### config.mk
export PLATFORM = asap7
export DESIGN_NAME = fetch_unit
export DESIGN_NICKNAME = d
export VERILOG_FILES = /design/src/rtl/cpu_pkg.sv /design/src/rtl/next_pc_calc.sv /design/src/rtl/fetch_unit.sv
export SDC_FILE = /design/constraint.sdc
export NUM_CORES = 1
export LEC_CHECK = 0
export BUFFER_PORTS_ARGS = -buffer_cell BUFx2_ASAP7_75t_R
export CORE_MARGIN = 1
export CORE_UTILIZATION = 36
export CORNER = BC
export CTS_BUF_LIST = BUFx4_ASAP7_75t_R
export CTS_CLUSTER_DIAMETER = 10
export DETAILED_ROUTE_END_ITERATION = 10
export SLEW_MARGIN = 40
export SYNTH_ARGS = -nofsm -noshare
export SYNTH_HDL_FRONTEND = slang
export SYNTH_HIERARCHICAL = 1
export SYNTH_MINIMUM_KEEP_SIZE = 0
export SYNTH_SLANG_ARGS = --single-unit
### constraint.sdc
# times in ps, capacitances in fF
create_clock -name clk -period 300 [get_ports clk]
set_input_delay 0 -clock clk [delete_from_list [all_inputs] [get_ports clk]]
set_output_delay 0 -clock clk [all_outputs]
set_load 5 [all_outputs]
### src/rtl/cpu_pkg.sv
// Shared types and constants for the CPU front end.
//   ADDR_W        - PC / instruction-memory address width
//   MEM_DEPTH     - number of valid instruction words
//   fetch_state_t - fetch sequencer states
//   next_pc_sel_t - next-PC source select
package cpu_pkg;

  localparam int ADDR_W    = 10;
  localparam int MEM_DEPTH = 1000;

  typedef enum logic [1:0] {
    BOOT  = 2'd0,
    RUN   = 2'd1,
    HALT  = 2'd2,
    FAULT = 2'd3
  } fetch_state_t;

  typedef enum logic [1:0] {
    SEL_HOLD = 2'd0,
    SEL_INC  = 2'd1,
    SEL_JMP  = 2'd2,
    SEL_BR   = 2'd3
  } next_pc_sel_t;

endpackage

### src/rtl/next_pc_calc.sv
// Combinational next-PC selection for the fetch unit.
// Optional feature macro: FETCH_BOUNDS_EN (adds MEM_DEPTH and out_of_range).
// Ports:
//   pc           - current PC
//   sel          - next-PC source (hold / increment / jump / branch)
//   jmp_target   - absolute jump destination
//   br_offset    - signed branch offset, relative to pc+1
//   next_pc      - selected next PC, modulo 2^ADDR_W
//   out_of_range - next_pc >= MEM_DEPTH (FETCH_BOUNDS_EN only)
module next_pc_calc
  import cpu_pkg::*;
#(
  parameter int ADDR_W = cpu_pkg::ADDR_W,
  parameter int OFF_W  = 8
`ifdef FETCH_BOUNDS_EN
  ,
  parameter int MEM_DEPTH = cpu_pkg::MEM_DEPTH
`endif
) (
  input  logic [ADDR_W-1:0] pc,
  input  next_pc_sel_t      sel,
  input  logic [ADDR_W-1:0] jmp_target,
  input  logic [OFF_W-1:0]  br_offset,
  output logic [ADDR_W-1:0] next_pc
`ifdef FETCH_BOUNDS_EN
  ,
  output logic              out_of_range
`endif
);

  logic [ADDR_W-1:0] pc_inc;
  logic [ADDR_W-1:0] off_ext;

  assign pc_inc  = pc + ADDR_W'(1);
  // Size cast of a signed operand sign-extends the offset to ADDR_W.
  assign off_ext = ADDR_W'($signed(br_offset));

  // NOTE: every output of a combinational block gets a default first, so no
  // path through the case can leave it unassigned and infer a latch.
  always_comb begin
    next_pc = pc;
    unique case (sel)
      SEL_INC: next_pc = pc_inc;
      SEL_JMP: next_pc = jmp_target;
      SEL_BR:  next_pc = pc_inc + off_ext;
      default: next_pc = pc;
    endcase
  end

`ifdef FETCH_BOUNDS_EN
  assign out_of_range = (32'(next_pc) >= 32'(MEM_DEPTH));
`endif

endmodule

### src/rtl/fetch_unit.sv
// Program-counter and fetch sequencer feeding the instruction memory.
// Optional feature macro: FETCH_BOUNDS_EN (out-of-range PC moves to a sticky
// FAULT state instead of wrapping).
// Ports:
//   clk, rst_n   - clock (rising edge), async active-low reset
//   stall        - hold PC this cycle; redirects that cycle are dropped
//   halt_req     - current instruction is a halt
//   resume       - leave HALT
//   jmp          - absolute jump to jmp_target
//   br_taken     - branch to pc + 1 + sext(br_offset)
//   pc           - current PC (instruction-memory address)
//   pc_plus1     - pc + 1 modulo 2^ADDR_W (link value)
//   fetch_valid  - instruction at pc is to be executed
//   halted       - sequencer is in HALT
//   fault        - sequencer is in FAULT
module fetch_unit
  import cpu_pkg::*;
#(
  parameter int          ADDR_W    = cpu_pkg::ADDR_W,
  parameter int          MEM_DEPTH = cpu_pkg::MEM_DEPTH,
  parameter int unsigned RESET_PC  = 0,
  parameter int          OFF_W     = 8
) (
  input  logic              clk,
  input  logic              rst_n,
  input  logic              stall,
  input  logic              halt_req,
  input  logic              resume,
  input  logic              jmp,
  input  logic [ADDR_W-1:0] jmp_target,
  input  logic              br_taken,
  input  logic [OFF_W-1:0]  br_offset,
  output logic [ADDR_W-1:0] pc,
  output logic [ADDR_W-1:0] pc_plus1,
  output logic              fetch_valid,
  output logic              halted,
  output logic              fault
);

  fetch_state_t      state, state_next;
  next_pc_sel_t      sel;
  logic [ADDR_W-1:0] next_pc;
  logic              pc_load;

`ifdef FETCH_BOUNDS_EN
  logic out_of_range;

  next_pc_calc #(
    .ADDR_W    (ADDR_W),
    .OFF_W     (OFF_W),
    .MEM_DEPTH (MEM_DEPTH)
  ) u_next_pc_calc (
    .pc           (pc),
    .sel          (sel),
    .jmp_target   (jmp_target),
    .br_offset    (br_offset),
    .next_pc      (next_pc),
    .out_of_range (out_of_range)
  );
`else
  next_pc_calc #(
    .ADDR_W (ADDR_W),
    .OFF_W  (OFF_W)
  ) u_next_pc_calc (
    .pc         (pc),
    .sel        (sel),
    .jmp_target (jmp_target),
    .br_offset  (br_offset),
    .next_pc    (next_pc)
  );
`endif

  // Sequencing: halt_req > stall > jmp > br_taken > increment while running.
  always_comb begin
    sel        = SEL_HOLD;
    state_next = state;
    unique case (state)
      BOOT: state_next = RUN;
      RUN: begin
        if (halt_req) begin
          sel        = SEL_INC;
          state_next = HALT;
        end else if (stall) begin
          sel = SEL_HOLD;
        end else if (jmp) begin
          sel = SEL_JMP;
        end else if (br_taken) begin
          sel = SEL_BR;
        end else begin
          sel = SEL_INC;
        end
      end
      HALT: begin
        if (resume) state_next = RUN;
      end
      default: state_next = state;
    endcase

    pc_load = (sel != SEL_HOLD);
`ifdef FETCH_BOUNDS_EN
    // An out-of-range target freezes the PC and parks the sequencer in FAULT.
    if (pc_load && out_of_range) begin
      pc_load    = 1'b0;
      state_next = FAULT;
    end
`endif
  end

  // NOTE: registers use non-blocking assignments so every flop samples the
  // pre-edge values of its peers, matching the hardware it describes.
  always_ff @(posedge clk or negedge rst_n) begin
    if (!rst_n) begin
      state <= BOOT;
      pc    <= ADDR_W'(RESET_PC);
    end else begin
      state <= state_next;
      if (pc_load) pc <= next_pc;
    end
  end

  assign pc_plus1    = pc + ADDR_W'(1);
  assign fetch_valid = (state == RUN) && !stall;
  assign halted      = (state == HALT);
`ifdef FETCH_BOUNDS_EN
  assign fault       = (state == FAULT);
`else
  assign fault       = 1'b0;
`endif

endmodule

## Word-level counts from Yosys, hierarchy flattened

Cells that the tools add are included.

| word-level totals | value |
|---|---|
| latch bits | 0 |
| bits of input ports | 25 |
| register bits | 12 |
| bits in read-only memories | 0 |
| memories kept | 0 |
| output and inout port bits | 23 |
| bits in writable memories | 0 |
| logic and storage cells | 28 |

| cells by class | value |
|---|---|
| shift operators | 0 |
| reduce and logical (&&, ||, !) cells | 8 |
| add/subtract/negate cells | 2 |
| mux-type cells | 9 |
| div/mod/pow operators | 0 |
| order comparisons | 0 |
| bitwise logic cells | 0 |
| equality and inequality tests | 7 |
| multiply operators | 0 |

Operator list:

| operator | count |
|---|---|
| one-hot mux 10 bit (3 select lines) | 1 |
| 2-to-1 mux 2 bit | 7 |
| adder 10 x 1 -> 10 bit, second input constant | 1 |
| adder 10 bit | 1 |
| == test 2 bit, second input constant | 3 |
| one-hot mux 2 bit (3 select lines) | 1 |
| nonzero test 3 bit | 2 |
| == test 2 x 1 -> 1 bit, second input constant | 2 |
| inequality test 2 bit, second input constant | 2 |
| AND reduction 3 bit | 1 |
| logical NOT 2 bit | 1 |
| AND reduction 2 bit | 1 |
| nonzero test 2 bit | 1 |
| logical AND 1 bit | 1 |
| logical NOT 1 bit | 1 |

## Depth between registers and ports, before layout

Gate-level depths: netlist (run 1).

| depth | value |
|---|---|
| depth after elaboration | 8 |
| depth in mapped cells | 15 |
| mapped depth without buffers | 14 |

## Cells and area by module

The synthesis (run 1) kept the hierarchy.

By module, submodules not included:

| module | instances | seq. area each (sq um) | area an instance (sq um) | cells an instance |
|---|---|---|---|---|
| next_pc_calc | 1 | 0.000 | 17.481 | 153 |
| fetch_unit | 1 | 4.549 | 10.352 | 79 |

## Worst setup path before layout (run 1)

OpenSTA, ideal clock, no wires.

| path | value |
|---|---|
| path kind | register to register |
| start point | register pc[0] |
| end point | register pc[7] |
| buffers on the path | 1 |
| data required time | 285.2 ps |
| clock period less this slack | 384.1 ps |
| stages on the path, launching flop included | 16 |
| data arrival time | 369.3 ps |
| setup time | 14.8 ps |
| slack | -84.1 ps |
| path through | DFFASRHQNx1 > INVx1 > BUFx4f > NAND2x1 > OA211x2 > INVx1 > FAx1 > OA21x2 > OR3x1 > OA211x2 > AND4x2 > OR3x2 > AND5x1 > AOI21x1 > OA21x2 > AO21x1 |

| between the ends | value |
|---|---|
| word-level cells in the longest chain between the ends | 3 |

RTL lines:

| what | line | text |
|---|---|---|
| start, declared | fetch_unit.sv:33 | `output logic [ADDR_W-1:0] pc,` |
| start signal, assigned | fetch_unit.sv:114 | `pc <= ADDR_W'(RESET_PC);` |
| start signal, assigned | fetch_unit.sv:117 | `if (pc_load) pc <= next_pc;` |
| adder 10 x 1 -> 10 bit (*) | next_pc_calc.sv:34 | `assign pc_inc = pc + ADDR_W'(1);` |
| adder 10 bit | next_pc_calc.sv:45 | `SEL_BR: next_pc = pc_inc + off_ext;` |
| one-hot mux 10 bit (3 select lines) (*) | next_pc_calc.sv:42 | `unique case (sel)` |
| named net next_pc[7] | fetch_unit.sv:42 | `logic [ADDR_W-1:0] next_pc;` |

The timed path passes the listed nets; every way through them passes the cells marked *.
A chain may end at the register's enable or synchronous reset.

## Worst setup path in the final report (run 1)

Ends and elaborated chain as after synthesis.

==> summary.md, run 1 <==
| Metric | Value |
|---|---|
| Portion of synthesized cell area occupied by the leading cell type | 16.3% |
| Post-synth top area cell | DFFASRHQNx1_ASAP7_75t_R |
| Clock Root Buffer | BUFx4_ASAP7_75t_R |
| Number of port buffers | 46 |
| Number of global-route vias before repair | between 2000 and 2500 |
| Ys async rst share | 100% |
| Sum of internal, switching and leakage power | between 0.9 and 1 mW |
| Post-detailed-route wirelength per cell | 1.59 um |
| NumNets Final | 339 |
| Headroom to the max-slew limit | 78.5% |
| Final Critical Period | roughly 310 ps |
| Setup crit end kind | flip-flop |
| Fill cell count | 439 |
| Primary FF master, synth | DFFASRHQNx1_ASAP7_75t_R |
| Number of standard-cell rows in the floorplan | 32 |
| R2R setup slack | -9 ps |
| Largest net degree at the start of global routing | 21 |
| Cts bufs inserted | 3 |
| Synth-to-layout area growth | 27.2% |
| Final Worst Setup Slack | -8.63 ps |
| Outcome | finished, violations left |
| Crit-path cells | INVx2, OA21x2, OA211x2, INVx2, FAx1, BUFx3, OR3x2, OA211x2, AND4x2, OR3x2, AND5x1, AOI21x1, OA21x2, AO21x1 |
| Total global routing track utilization | 6.35% |
| Via count normalized by instance count | 6.29 |
| Via count | 2357 |
| Cell area power density | 26500 mW/mm^2 |
| Area used by multi-input combinational logic | about 20 sq um |
| Post-DP HPWL | 481 um |
| Setup TNS | -11.8 ps |
| Violations in the final reports | setup timing |
| Worst Skew | 1.38 ps |
| Largest incremental delay on the critical path | 45 ps |
| Global-route wire length before repair | 951 um |
| DIE WIDTH | 10.8 um |
| Per-instance average area after synthesis | 0.120 sq um |
| Crit-path slowest cell | DFFASRHQNx1_ASAP7_75t_R |
| Routed wire length | approximately 600 um |
| Hold Violations, Final | 0 |
| Number of maximum-capacitance constraint violations | 0 |
| Clock tree from TritonCTS | built |
| Critical-path maximum fanout | 4 |
| Clock sink count | 12 |
| HP Class | in -> async |
| Count of unique library cells instantiated by Yosys | 42 |
| Weighted congestion reported at the end of routability-driven placement | ~0.53 |
| F_max | around 3200 MHz |
| Setup violation total in the final timing report | 2 |
| Area contributors post-synth | DFFASRHQNx1_ASAP7_75t_R 16%, XNOR2x2_ASAP7_75t_R 10%, AO21x1_ASAP7_75t_R 6.9% |
| Peak supply drop | 3960 uV |
| Worst slack, placed | -13.5 ps |
| Register bit count reported by yosys | 12 |
| Clk buf depth | 2 |
| Buffers & Inverters on Critical Path | 3 |
| Cell area after synthesis | between 20 and 30 sq um |
| Setup crit start kind | flip-flop |
| N_diodes | 0 |
| Die outline area | 116 sq um |
| Core utilization of the finished layout | between 40% and 50% |
| Setup repair after global routing missed its margin | true |
| Detailed-router iteration count before antenna repair | 2 |
| DRC marker count from the first detailed-route iteration | 30 |
| Warnings, synthesis | 33 |
| Share of the cycle needed by the critical path after routing | 103% |
| Drc violations | 0 |
| Final number of max-transition violations | 0 |
| Leak | between 20 and 25 nW |
| Worst Path Required | roughly 320 ps |
| Arrival @ worst endpoint | 331 ps |
| Insertion delay of the later-clocked pin in the worst-skew pair | approximately 36 ps |
| Core box area | 75.6 sq um |
| Proportion of synthesized chip area in sequential cells | around 16% |
| Ratio of cells with drive above 1 in the final layout | a little over half |
| Count of nets left with antenna violations after detail routing | 0 |
| Post-Syn Instances | 232 |
| Sequential cell area in the final layout | 4.55 sq um |
| Largest delay contributor family on the critical path | compound AO/OA/AOI/OAI gates |
| Count of boundary I/O pins | 48 |
| WS Path Type | reg -> reg |
| Worst slew pin tran | 69.0 ps |
| GR Overflow Total | 0 |
| Die Span Y | ~11 um |
| Starting utilization of the core area | 36.8% |
| Clock transition at the registers of the reported paths | 12 ps |
| CTS H-Tree Depth | 1 |
-- stage by stage --
stage / hold WS [ps] / instance area, sq um / instances
after detailed placement: 4.06 / 33.8 / 358
final: 0.491 / 35.4 / 375
after CTS: 0.173 / 35.1 / 373
after floorplan: -16.9 / 28.5 / 243
after global placement: 3.92 / 33.8 / 358
after global routing: 1.17 / 35.4 / 375
-- what timing repair did --
item,in CTS,in global routing
endpoints found under the setup margin,2,4
setup buffers,3,2
hold buffers,9,0
gates resized for setup,1,3
hold endpoints to repair,16,0
pin swaps,8,4
-- layout make-up --
| cell class | count | share of cell area (%) |
|---|---|---|
| Tap cell | 64 | 5.27 |
| Multi-Input combinational cell | 174 | 57.9 |
| Tie cell | 13 | 1.61 |
| Clock buffer | 3 | 0.865 |
| Timing Repair Buffer | 82 | 18.1 |
| Inverter | 27 | 3.46 |
| Sequential cell | 12 | 12.9 |
-- cells in the final DEF, fill, tap and decap left out, types with 4 or more instances in the layout --
cell                     synthesis  final
AND2x2_ASAP7_75t_R              14     13
AND3x1_ASAP7_75t_R               7      6
AO21x1_ASAP7_75t_R              22     22
AOI21x1_ASAP7_75t_R              6      6
BUFx2_ASAP7_75t_R                6     55
BUFx3_ASAP7_75t_R                1     26
DFFASRHQNx1_ASAP7_75t_R         12     12
INVx1_ASAP7_75t_R               27     24
NAND2x1_ASAP7_75t_R             13     11
NOR2x1_ASAP7_75t_R              13     13
OA211x2_ASAP7_75t_R             13     13
OA21x2_ASAP7_75t_R               6      6
OAI21x1_ASAP7_75t_R              7      7
OR2x2_ASAP7_75t_R                6      6
OR3x1_ASAP7_75t_R                6      6
OR3x2_ASAP7_75t_R                4      4
TIEHIx1_ASAP7_75t_R              1     12
XNOR2x1_ASAP7_75t_R              4      4
XNOR2x2_ASAP7_75t_R             18     18
XOR2x2_ASAP7_75t_R               5      5
-- routing by layer --
layer  routed length [um]  track usage [%]
M6                      0                0
M4                     48             1.71
M2                    242             14.9
M5                     28             2.00
M3                    278             12.3
M7                      0                0
-- logic make-up after synthesis --
kind of cell / after synthesis / synth area share (%)
buffers and inverters: 44 / 10.8
AO/OA/AOI/OAI: 68 / 28.2
XOR/XNOR: 29 / 17.0
other: 2 / 0.314
adder cells (fa/ha/maj): 4 / 2.15
flip-flops: 12 / 16.3
AND/OR/NAND/NOR: 73 / 25.2
-- worst paths after layout --
path                       endpoint  depth (start not counted)  startpoint
min in group clk           state[1]                          4    halt_req
max in group asynchronous     pc[2]                          4       rst_n
min reg2reg                   pc[9]                          2       pc[9]
min                           pc[8]                          4       rst_n
max reg2reg                   pc[7]                         14       pc[0]
max                           pc[7]                         14       pc[0]
-- synth_stat cells (2+ instances only) --
| master | number |
|---|---|
| AND2x2_ASAP7_75t_R | 14 |
| AND3x1_ASAP7_75t_R | 7 |
| AND4x2_ASAP7_75t_R | 2 |
| AO21x1_ASAP7_75t_R | 22 |
| AO221x1_ASAP7_75t_R | 3 |
| AO22x1_ASAP7_75t_R | 2 |
| AO31x2_ASAP7_75t_R | 2 |
| AOI211x1_ASAP7_75t_R | 3 |
| AOI21x1_ASAP7_75t_R | 6 |
| BUFx2_ASAP7_75t_R | 6 |
| BUFx4f_ASAP7_75t_R | 3 |
| BUFx6f_ASAP7_75t_R | 5 |
| DFFASRHQNx1_ASAP7_75t_R | 12 |
| INVx1_ASAP7_75t_R | 27 |
| MAJx2_ASAP7_75t_R | 3 |
| NAND2x1_ASAP7_75t_R | 13 |
| NAND3x1_ASAP7_75t_R | 3 |
| NOR2x1_ASAP7_75t_R | 13 |
| OA211x2_ASAP7_75t_R | 13 |
| OA21x2_ASAP7_75t_R | 6 |
| OAI21x1_ASAP7_75t_R | 7 |
| OAI22x1_ASAP7_75t_R | 2 |
| OR2x2_ASAP7_75t_R | 6 |
| OR3x1_ASAP7_75t_R | 6 |
| OR3x2_ASAP7_75t_R | 4 |
| XNOR2x1_ASAP7_75t_R | 4 |
| XNOR2x2_ASAP7_75t_R | 18 |
| XOR2x1_ASAP7_75t_R | 2 |
| XOR2x2_ASAP7_75t_R | 5 |
-- registers in the layout, summed over array words and instances, names as in the netlist --
| signal | flops |
|---|---|
| state | 2 |
| pc | 10 |
-- tightest hold or removal path, cell delays in order --
cell and delay, ps:
BUFx2_ASAP7_75t_R 10, BUFx2_ASAP7_75t_R 11, BUFx2_ASAP7_75t_R 11, BUFx2_ASAP7_75t_R 24
-- power by group --
group,switching [mW],total (mW),internal (mW)
registers,0.0277,0.123,0.0956
clock network,0.0190,0.0429,0.0239
logic,0.389,0.774,0.385
total,0.435,0.940,0.504
No activity file was read; power rests on OpenSTA's default activity.
==> inputs of run 2 (changes only) <==
--- a/config.mk
+++ b/config.mk
@@ -9,10 +9,9 @@
 export CORE_MARGIN = 1
 export CORE_UTILIZATION = 36
 export CORNER = BC
-export CTS_BUF_LIST = BUFx4_ASAP7_75t_R
 export CTS_CLUSTER_DIAMETER = 10
 export DETAILED_ROUTE_END_ITERATION = 10
-export SLEW_MARGIN = 40
+export SLEW_MARGIN = 30
 export SYNTH_ARGS = -nofsm -noshare
 export SYNTH_HDL_FRONTEND = slang
 export SYNTH_HIERARCHICAL = 1
==> constraint.sdc (replaced) <==
# times in ps, capacitances in fF
create_clock -name clk -period 390 [get_ports clk]
set_input_delay 0 -clock clk [delete_from_list [all_inputs] [get_ports clk]]
set_output_delay 0 -clock clk [all_outputs]
set_load 5 [all_outputs]
==> run 2 against run 1 <==
  * The flow now finishes without violations
  * Fmax shrank 13%
  * Combinational power is 32% lower
  * Non-clock buffer count shrank 26
  * Sequential power is 19% lower
  * Clock skew is essentially flat
  * Critical endpoint unchanged
  * Largest power group unchanged
  * Critical path depth stayed put
==> summary.md, run 2 (synthesis results as in run 1) <==
| Metric | Value |
|---|---|
| Outcome | finished clean (was finished, violations left) |
| Leading cell type in the layout, fill and taps excluded | BUFx2_ASAP7_75t_R (unchanged) |
| Setup crit end kind | flip-flop (unchanged) |
| Cts bufs inserted | 3 (unchanged) |
| Sw power | 0.318 mW (was 0.435 mW) |
| Starting utilization of the core area | 36.8% (unchanged) |
| Setup violation total in the final timing report | 0 (was 2) |
| Setup crit start kind | flip-flop (unchanged) |
| Peak supply drop | 3220 uV (was 3960 uV) |
| Cell area power density | 20300 mW/mm^2 (was 26500 mW/mm^2) |
| Share of power burned in registers | 15.0% (was 13.1%) |
| Post-DP HPWL | 453 um (was 481 um) |
| Post-place instance area | 32.0 sq um (was 33.8 sq um) |
| Post-Layout Cell Count | 350 (was 375) |
| Arrival @ worst endpoint | 372 ps (was 331 ps) |
| Flip-flop count of the largest register after layout | 10 (unchanged) |
| Gate power share | 79.3% (was 82.3%) |
| Die Span Y | 10.8 um (unchanged) |
| Ratio of cells with drive above 1 in the final layout | 47.6% (was 53.7%) |
| Leading cell types in the layout, fill and taps excluded | 56 x BUFx2_ASAP7_75t_R, 27 x INVx1_ASAP7_75t_R, 22 x AO21x1_ASAP7_75t_R (was 55 x BUFx2_ASAP7_75t_R, 26 x BUFx3_ASAP7_75t_R, 24 x INVx1_ASAP7_75t_R) |
| Post-detailed-route wirelength per cell | 1.58 um (was 1.59 um) |
| Fill cell count | 463 (was 439) |
| Cell-internal power | 0.348 mW (was 0.504 mW) |
| Number of port buffers | 46 (unchanged) |
| Switch share | 47.7% (was 46.3%) |
| NumNets Final | 313 (was 339) |
| Sequential cell area in the final layout | 4.55 sq um (unchanged) |
| Share of the cycle needed by the critical path after routing | 90.7% (was 103%) |
| Worst slew pin tran | 75.0 ps (was 69.0 ps) |
| DIE WIDTH | 10.8 um (unchanged) |
| Via count normalized by instance count | 6.19 (was 6.29) |
| Final Worst Setup Slack | 36.1 ps (was -8.63 ps) |
| Core utilization of the finished layout | 43.5% (was 46.8%) |
| WS Path Type | reg -> reg (unchanged) |
| Global-route wire length before repair | 895 um (was 951 um) |
| Register name with the most flops | pc (unchanged) |
| Clock sink count | 12 (unchanged) |
| Setup repair after global routing missed its margin | false (was true) |
| Worst Path Required | 408 ps (was 322 ps) |
| HP Class | in -> reg (was in -> async) |
| Sum of internal, switching and leakage power | 0.666 mW (was 0.940 mW) |
| Final Critical Period | 354 ps (was 309 ps) |
| Critical-path maximum fanout | 12 (was 4) |
| Largest net degree at the start of global routing | 21 (unchanged) |
| Insertion delay of the later-clocked pin in the worst-skew pair | 30 ps (was 36 ps) |
| WHS | 0.802 ps (was 0.491 ps) |
| Clock tree from TritonCTS | built (unchanged) |
| Clk buf depth | 2 (unchanged) |
| Die outline area | 116 sq um (unchanged) |
| N_diodes | 0 (unchanged) |
| Headroom to the max-slew limit | 76.6% (was 78.5%) |
| Number of cells upsized or downsized after cts | 0 (was 1) |
| CTS H-Tree Depth | 1 (unchanged) |
| Number of standard-cell rows in the floorplan | 32 (unchanged) |
| Count of nets left with antenna violations after detail routing | 0 (unchanged) |
| DRC marker count from the first detailed-route iteration | 53 (was 30) |
| Routed wire length | 554 um (was 598 um) |
| Total global routing track utilization | 5.89% (was 6.35%) |
| Via count | 2168 (was 2357) |
| Leak | 20.6 nW (was 23.1 nW) |
| Count of boundary I/O pins | 48 (unchanged) |
| Drc violations | 0 (unchanged) |
| Final number of max-transition violations | 0 (unchanged) |
| GR Overflow Total | 0 (unchanged) |
| Worst slack, placed | 40.9 ps (was -13.5 ps) |
| Clock Root Buffer | BUFx2_ASAP7_75t_R (was BUFx4_ASAP7_75t_R) |
| Worst Skew | 1.43 ps (was 1.38 ps) |
| Clock transition at the registers of the reported paths | 17 ps (was 12 ps) |
| Regs by FF count | pc: 10 flops, state: 2 flops (unchanged) |
| Number of global-route vias before repair | 2051 (was 2117) |
| Synth-to-layout area growth | 18.1% (was 27.2%) |
| Total instance count after detailed placement | 339 (was 358) |
| Hold Violations, Final | 0 (unchanged) |
| Post-route cell area | 32.9 sq um (was 35.4 sq um) |
| Number of maximum-capacitance constraint violations | 0 (unchanged) |
| Part of the total power dissipated in the clock network | 5.7% (was 4.6%) |
| F_max | 2830 MHz (was 3240 MHz) |
| Area used by multi-input combinational logic | 20.2 sq um (was 20.5 sq um) |
| Post-CTS Setup Bufs | 0 (was 3) |
| Core box area | 75.6 sq um (unchanged) |
| Detailed-router iteration count before antenna repair | 2 (unchanged) |
| Weighted congestion reported at the end of routability-driven placement | 0.541 (was 0.529) |
| Setup TNS | 0 ps (was -11.8 ps) |
run 2: final timing paths:
kind                          to  slack (ps)  cells after the start     startpoint
setup / recovery           pc[7]          36                     14          pc[0]
hold / removal             pc[1]         0.8                      3  jmp_target[1]
setup reg to reg           pc[7]          36                     14          pc[0]
hold reg to reg            pc[9]          54                      2          pc[9]
max in group asynchronous  pc[1]         375                      4          rst_n
min in group asynchronous  pc[8]           3                      4          rst_n
run 2: critical path, cell delays in order, from the launching register on:
cell and delay, ps:
DFFASRHQNx1_ASAP7_75t_R 44, INVx1_ASAP7_75t_R 37, NAND2x1_ASAP7_75t_R 15, OA211x2_ASAP7_75t_R 34
INVx1_ASAP7_75t_R 11, FAx1_ASAP7_75t_R 26, OA21x2_ASAP7_75t_R 23, OR3x1_ASAP7_75t_R 19
OA211x2_ASAP7_75t_R 27, AND4x2_ASAP7_75t_R 16, OR3x2_ASAP7_75t_R 27, AND5x1_ASAP7_75t_R 19
AOI21x1_ASAP7_75t_R 9, OA21x2_ASAP7_75t_R 16, AO21x1_ASAP7_75t_R 13
run 2: per-layer routing:
metal,up-vias,track usage (%),wire (um)
M7,-,0,0
M6,0,0,0
M5,0,1.96,24
M4,34,1.25,35
M3,84,12.0,269
M2,1177,13.3,224
M1,873,-,-
run 2: what timing repair did:
| action | in CTS | in global routing |
|---|---|---|
| endpoints found under the setup margin | 0 | 0 |
| hold buffers | 7 | 0 |
| hold endpoints to repair | 14 | 0 |
run 2: layout make-up:
class | instances | share of cell area [%]
multi-input cells | 174 | 61.4
flip-flops and latches | 12 | 13.8
repair buffers | 56 | 12.5
well taps | 64 | 5.68
inverters | 27 | 3.59
tie cells | 13 | 1.73
clock buffers | 4 | 1.20
run 2: power by group through the flow:
stage	clock network [mW]	registers (mW)	logic (mW)
after global routing	0.0395	0.102	0.551
final	0.0382	0.0998	0.528
after floorplan	0	0.101	0.470
after detailed placement	0	0.101	0.529
after global placement	0	0.101	0.526
after CTS	0.0379	0.100	0.532
==> inputs of run 3 (changes only) <==
--- a/config.mk
+++ b/config.mk
@@ -7,10 +7,11 @@
 export LEC_CHECK = 0
 export BUFFER_PORTS_ARGS = -buffer_cell BUFx2_ASAP7_75t_R
 export CORE_MARGIN = 1
-export CORE_UTILIZATION = 36
+export CORE_UTILIZATION = 45
 export CORNER = BC
 export CTS_CLUSTER_DIAMETER = 10
 export DETAILED_ROUTE_END_ITERATION = 10
+export PLACE_DENSITY = 0.69
 export SLEW_MARGIN = 30
 export SYNTH_ARGS = -nofsm -noshare
 export SYNTH_HDL_FRONTEND = slang
==> run 3 against run 2 <==
  * Fmax barely moved
  * Non-clock buffer count rose by 1
  * Sequential share of layout area rose by 0.068 points
  * Die area fell by 16%
  * Largest cell class unchanged
  * Largest power group unchanged
  * Cell area fell by 0.49%
  * Critical endpoint unchanged
  * Combinational power barely moved
==> summary.md, run 3 (synthesis results as in run 1) <==
| Metric | Value |
|---|---|
| Largest incremental delay on the critical path | 44 ps (about the same) |
| Arrival @ worst endpoint | 371 ps (was 372 ps) |
| Clk buf depth | 2 (unchanged) |
| Headroom to the max-slew limit | 75.7% (was 76.6%) |
| Detailed-router iteration count before antenna repair | 3 (was 2) |
| Die Span Y | 9.86 um (was 10.8 um) |
| Worst slack, placed | 40.9 ps (about the same) |
| F_max | 2820 MHz (was 2830 MHz) |
| Cell-internal power | 0.348 mW (about the same) |
| Setup violation total in the final timing report | 0 (unchanged) |
| Number of maximum-capacitance constraint violations | 0 (unchanged) |
| Leak | 20.6 nW (about the same) |
| Switch share | 47.7% (about the same) |
| DRC marker count from the first detailed-route iteration | 39 (was 53) |
| HP Class | in -> reg (unchanged) |
| Die outline area | 97.3 sq um (was 116 sq um) |
| Critical-path maximum fanout | 12 (unchanged) |
| Peak supply drop | 3130 uV (was 3220 uV) |
| Share of power burned in registers | 15.0% (about the same) |
| Regs by FF count | pc: 10 flops, state: 2 flops (unchanged) |
| WS Path Type | reg -> reg (unchanged) |
| Clock Root Buffer | BUFx2_ASAP7_75t_R (unchanged) |
| Synth-to-layout area growth | 17.5% (was 18.1%) |
| GR Overflow Total | 0 (unchanged) |
| NumNets Final | 314 (was 313) |
| CTS H-Tree Depth | 1 (unchanged) |
| Crit-path cells | INVx1, NAND2x1, OA211x2, INVx1, FAx1, OA21x2, OR3x1, OA211x2, AND4x2, OR3x2, AND5x1, AOI21x1, OA21x2, AO21x1 (unchanged) |
| Worst Skew | 2.01 ps (was 1.43 ps) |
| Setup TNS | 0 ps (unchanged) |
| Drc violations | 0 (unchanged) |
| Global-route wire length before repair | 909 um (was 895 um) |
| Via count | 2218 (was 2168) |
| DIE WIDTH | 9.86 um (was 10.8 um) |
| Share of the cycle needed by the critical path after routing | 90.8% (was 90.7%) |
| Number of global-route vias before repair | 2023 (was 2051) |
| Routed wire length | 553 um (was 554 um) |
| Number of port buffers | 46 (unchanged) |
| Post-CTS Setup Bufs | 0 (unchanged) |
| Weighted congestion reported at the end of routability-driven placement | 0.527 (was 0.541) |
| Ratio of cells with drive above 1 in the final layout | 47.7% (was 47.6%) |
| Clock transition at the registers of the reported paths | 17 ps (about the same) |
| Gate power share | 79.4% (was 79.3%) |
| Worst slew pin tran | 77.7 ps (was 75.0 ps) |
| Insertion delay of the later-clocked pin in the worst-skew pair | 30 ps (about the same) |
| Clock tree from TritonCTS | built (unchanged) |
| Count of nets left with antenna violations after detail routing | 0 (unchanged) |
| Final number of max-transition violations | 0 (unchanged) |
| Flip-flop count of the largest register after layout | 10 (unchanged) |
| Register name with the most flops | pc (unchanged) |
| Sw power | 0.318 mW (about the same) |
| Final Worst Setup Slack | 35.9 ps (was 36.1 ps) |
| Post-DP HPWL | 439 um (was 453 um) |
| Outcome | finished clean (unchanged) |
| Sum of routed wire segments on M2 | 218 um (was 224 um) |
| Total global routing track utilization | 7.02% (was 5.89%) |
| Count of boundary I/O pins | 48 (unchanged) |
| Leading cell types in the layout, fill and taps excluded | 57 x BUFx2_ASAP7_75t_R, 27 x INVx1_ASAP7_75t_R, 22 x AO21x1_ASAP7_75t_R (was 56 x BUFx2_ASAP7_75t_R, 27 x INVx1_ASAP7_75t_R, 22 x AO21x1_ASAP7_75t_R) |
| Cts bufs inserted | 3 (unchanged) |
| Post-detailed-route wirelength per cell | 1.61 um (was 1.58 um) |
| Part of the total power dissipated in the clock network | 5.6% (was 5.7%) |
| Worst Path Required | 407 ps (was 408 ps) |
| Clock sink count | 12 (unchanged) |
| Number of standard-cell rows in the floorplan | 28 (was 32) |
| M4 Routed Length | 44 um (was 35 um) |
| Starting utilization of the core area | 47.0% (was 36.8%) |
| Crit-path slowest cell | DFFASRHQNx1_ASAP7_75t_R (unchanged) |
| Setup repair after global routing missed its margin | false (unchanged) |
| Final Critical Period | 354 ps (about the same) |
| Largest net degree at the start of global routing | 21 (unchanged) |
| Via count normalized by instance count | 6.47 (was 6.19) |
| Setup crit start kind | flip-flop (unchanged) |
| Sum of internal, switching and leakage power | 0.666 mW (about the same) |
| M3 wire length | 270 um (was 269 um) |
| Leading cell type in the layout, fill and taps excluded | BUFx2_ASAP7_75t_R (unchanged) |
| Cell area power density | 20400 mW/mm^2 (was 20300 mW/mm^2) |
| Hold Violations, Final | 0 (unchanged) |
| Core box area | 59.2 sq um (was 75.6 sq um) |
| N_diodes | 0 (unchanged) |
| Setup crit end kind | flip-flop (unchanged) |
==> run 3: layer usage <==
layer / global-route usage [%] / share of wire (%) / up-vias
M7: 0 / 0 / -
M6: 0 / 0 / 0
M5: 1.68 / 3.4 / 0
M4: 2.19 / 8.0 / 28
M3: 14.1 / 49 / 109
M2: 16.1 / 39 / 1205
M1: - / - / 876
==> run 3: cell type report <==
type	instances	area (sq um)
repair buffers	57	4.20
fillers	365	26.5
inverters	27	1.18
multi-input cells	174	20.2
well taps	56	1.63
flip-flops and latches	12	4.55
tie cells	13	0.569
clock buffers	4	0.394
==> run 3: repair_timing <==
action                                 in CTS  in global routing
resized for setup                           0                  0
hold buffers                                8                  0
endpoints found under the hold margin      15                  0
==> run 3: per-stage QoR <==
step	hold slack [ps]	instance area, sq um	cells	util [%]
2_1_floorplan	-16.9	28.3	243	-
3_3_place_gp	4.39	31.7	331	53.6
3_5_place_dp	4.48	31.7	331	53.6
4_1_cts	2.23	32.7	343	55.3
5_1_grt	1.56	32.7	343	55.3
6_report	2.29	32.7	343	55.3
==> run 3: worst paths after layout <==
kind                             to  cells after the start  slack [ps]          start
setup reg to reg              pc[7]                     14          36          pc[0]
min in group asynchronous  state[0]                      4           4          rst_n
hold reg to reg               pc[9]                      2          53          pc[9]
setup / recovery              pc[7]                     14          36          pc[0]
hold / removal                pc[5]                      3           2  jmp_target[5]
max in group asynchronous     pc[2]                      4         375          rst_n
==> run 3: worst max-delay path, delay by kind of cell (launching register included) <==
kind,cells,cell delay [ps]
fa+ha+maj,1,27
flops,1,44
simple gates,5,97
buf+inv,2,47
compound gates,6,123
==> run 3: power groups by stage <==
stage	combinational (mW)	clock [mW]	sequential (mW)
floorplan	0.470	0	0.101
global route	0.549	0.0394	0.102
CTS	0.530	0.0374	0.0999
detailed placement	0.526	0	0.101
finish	0.529	0.0375	0.100
global placement	0.525	0	0.101
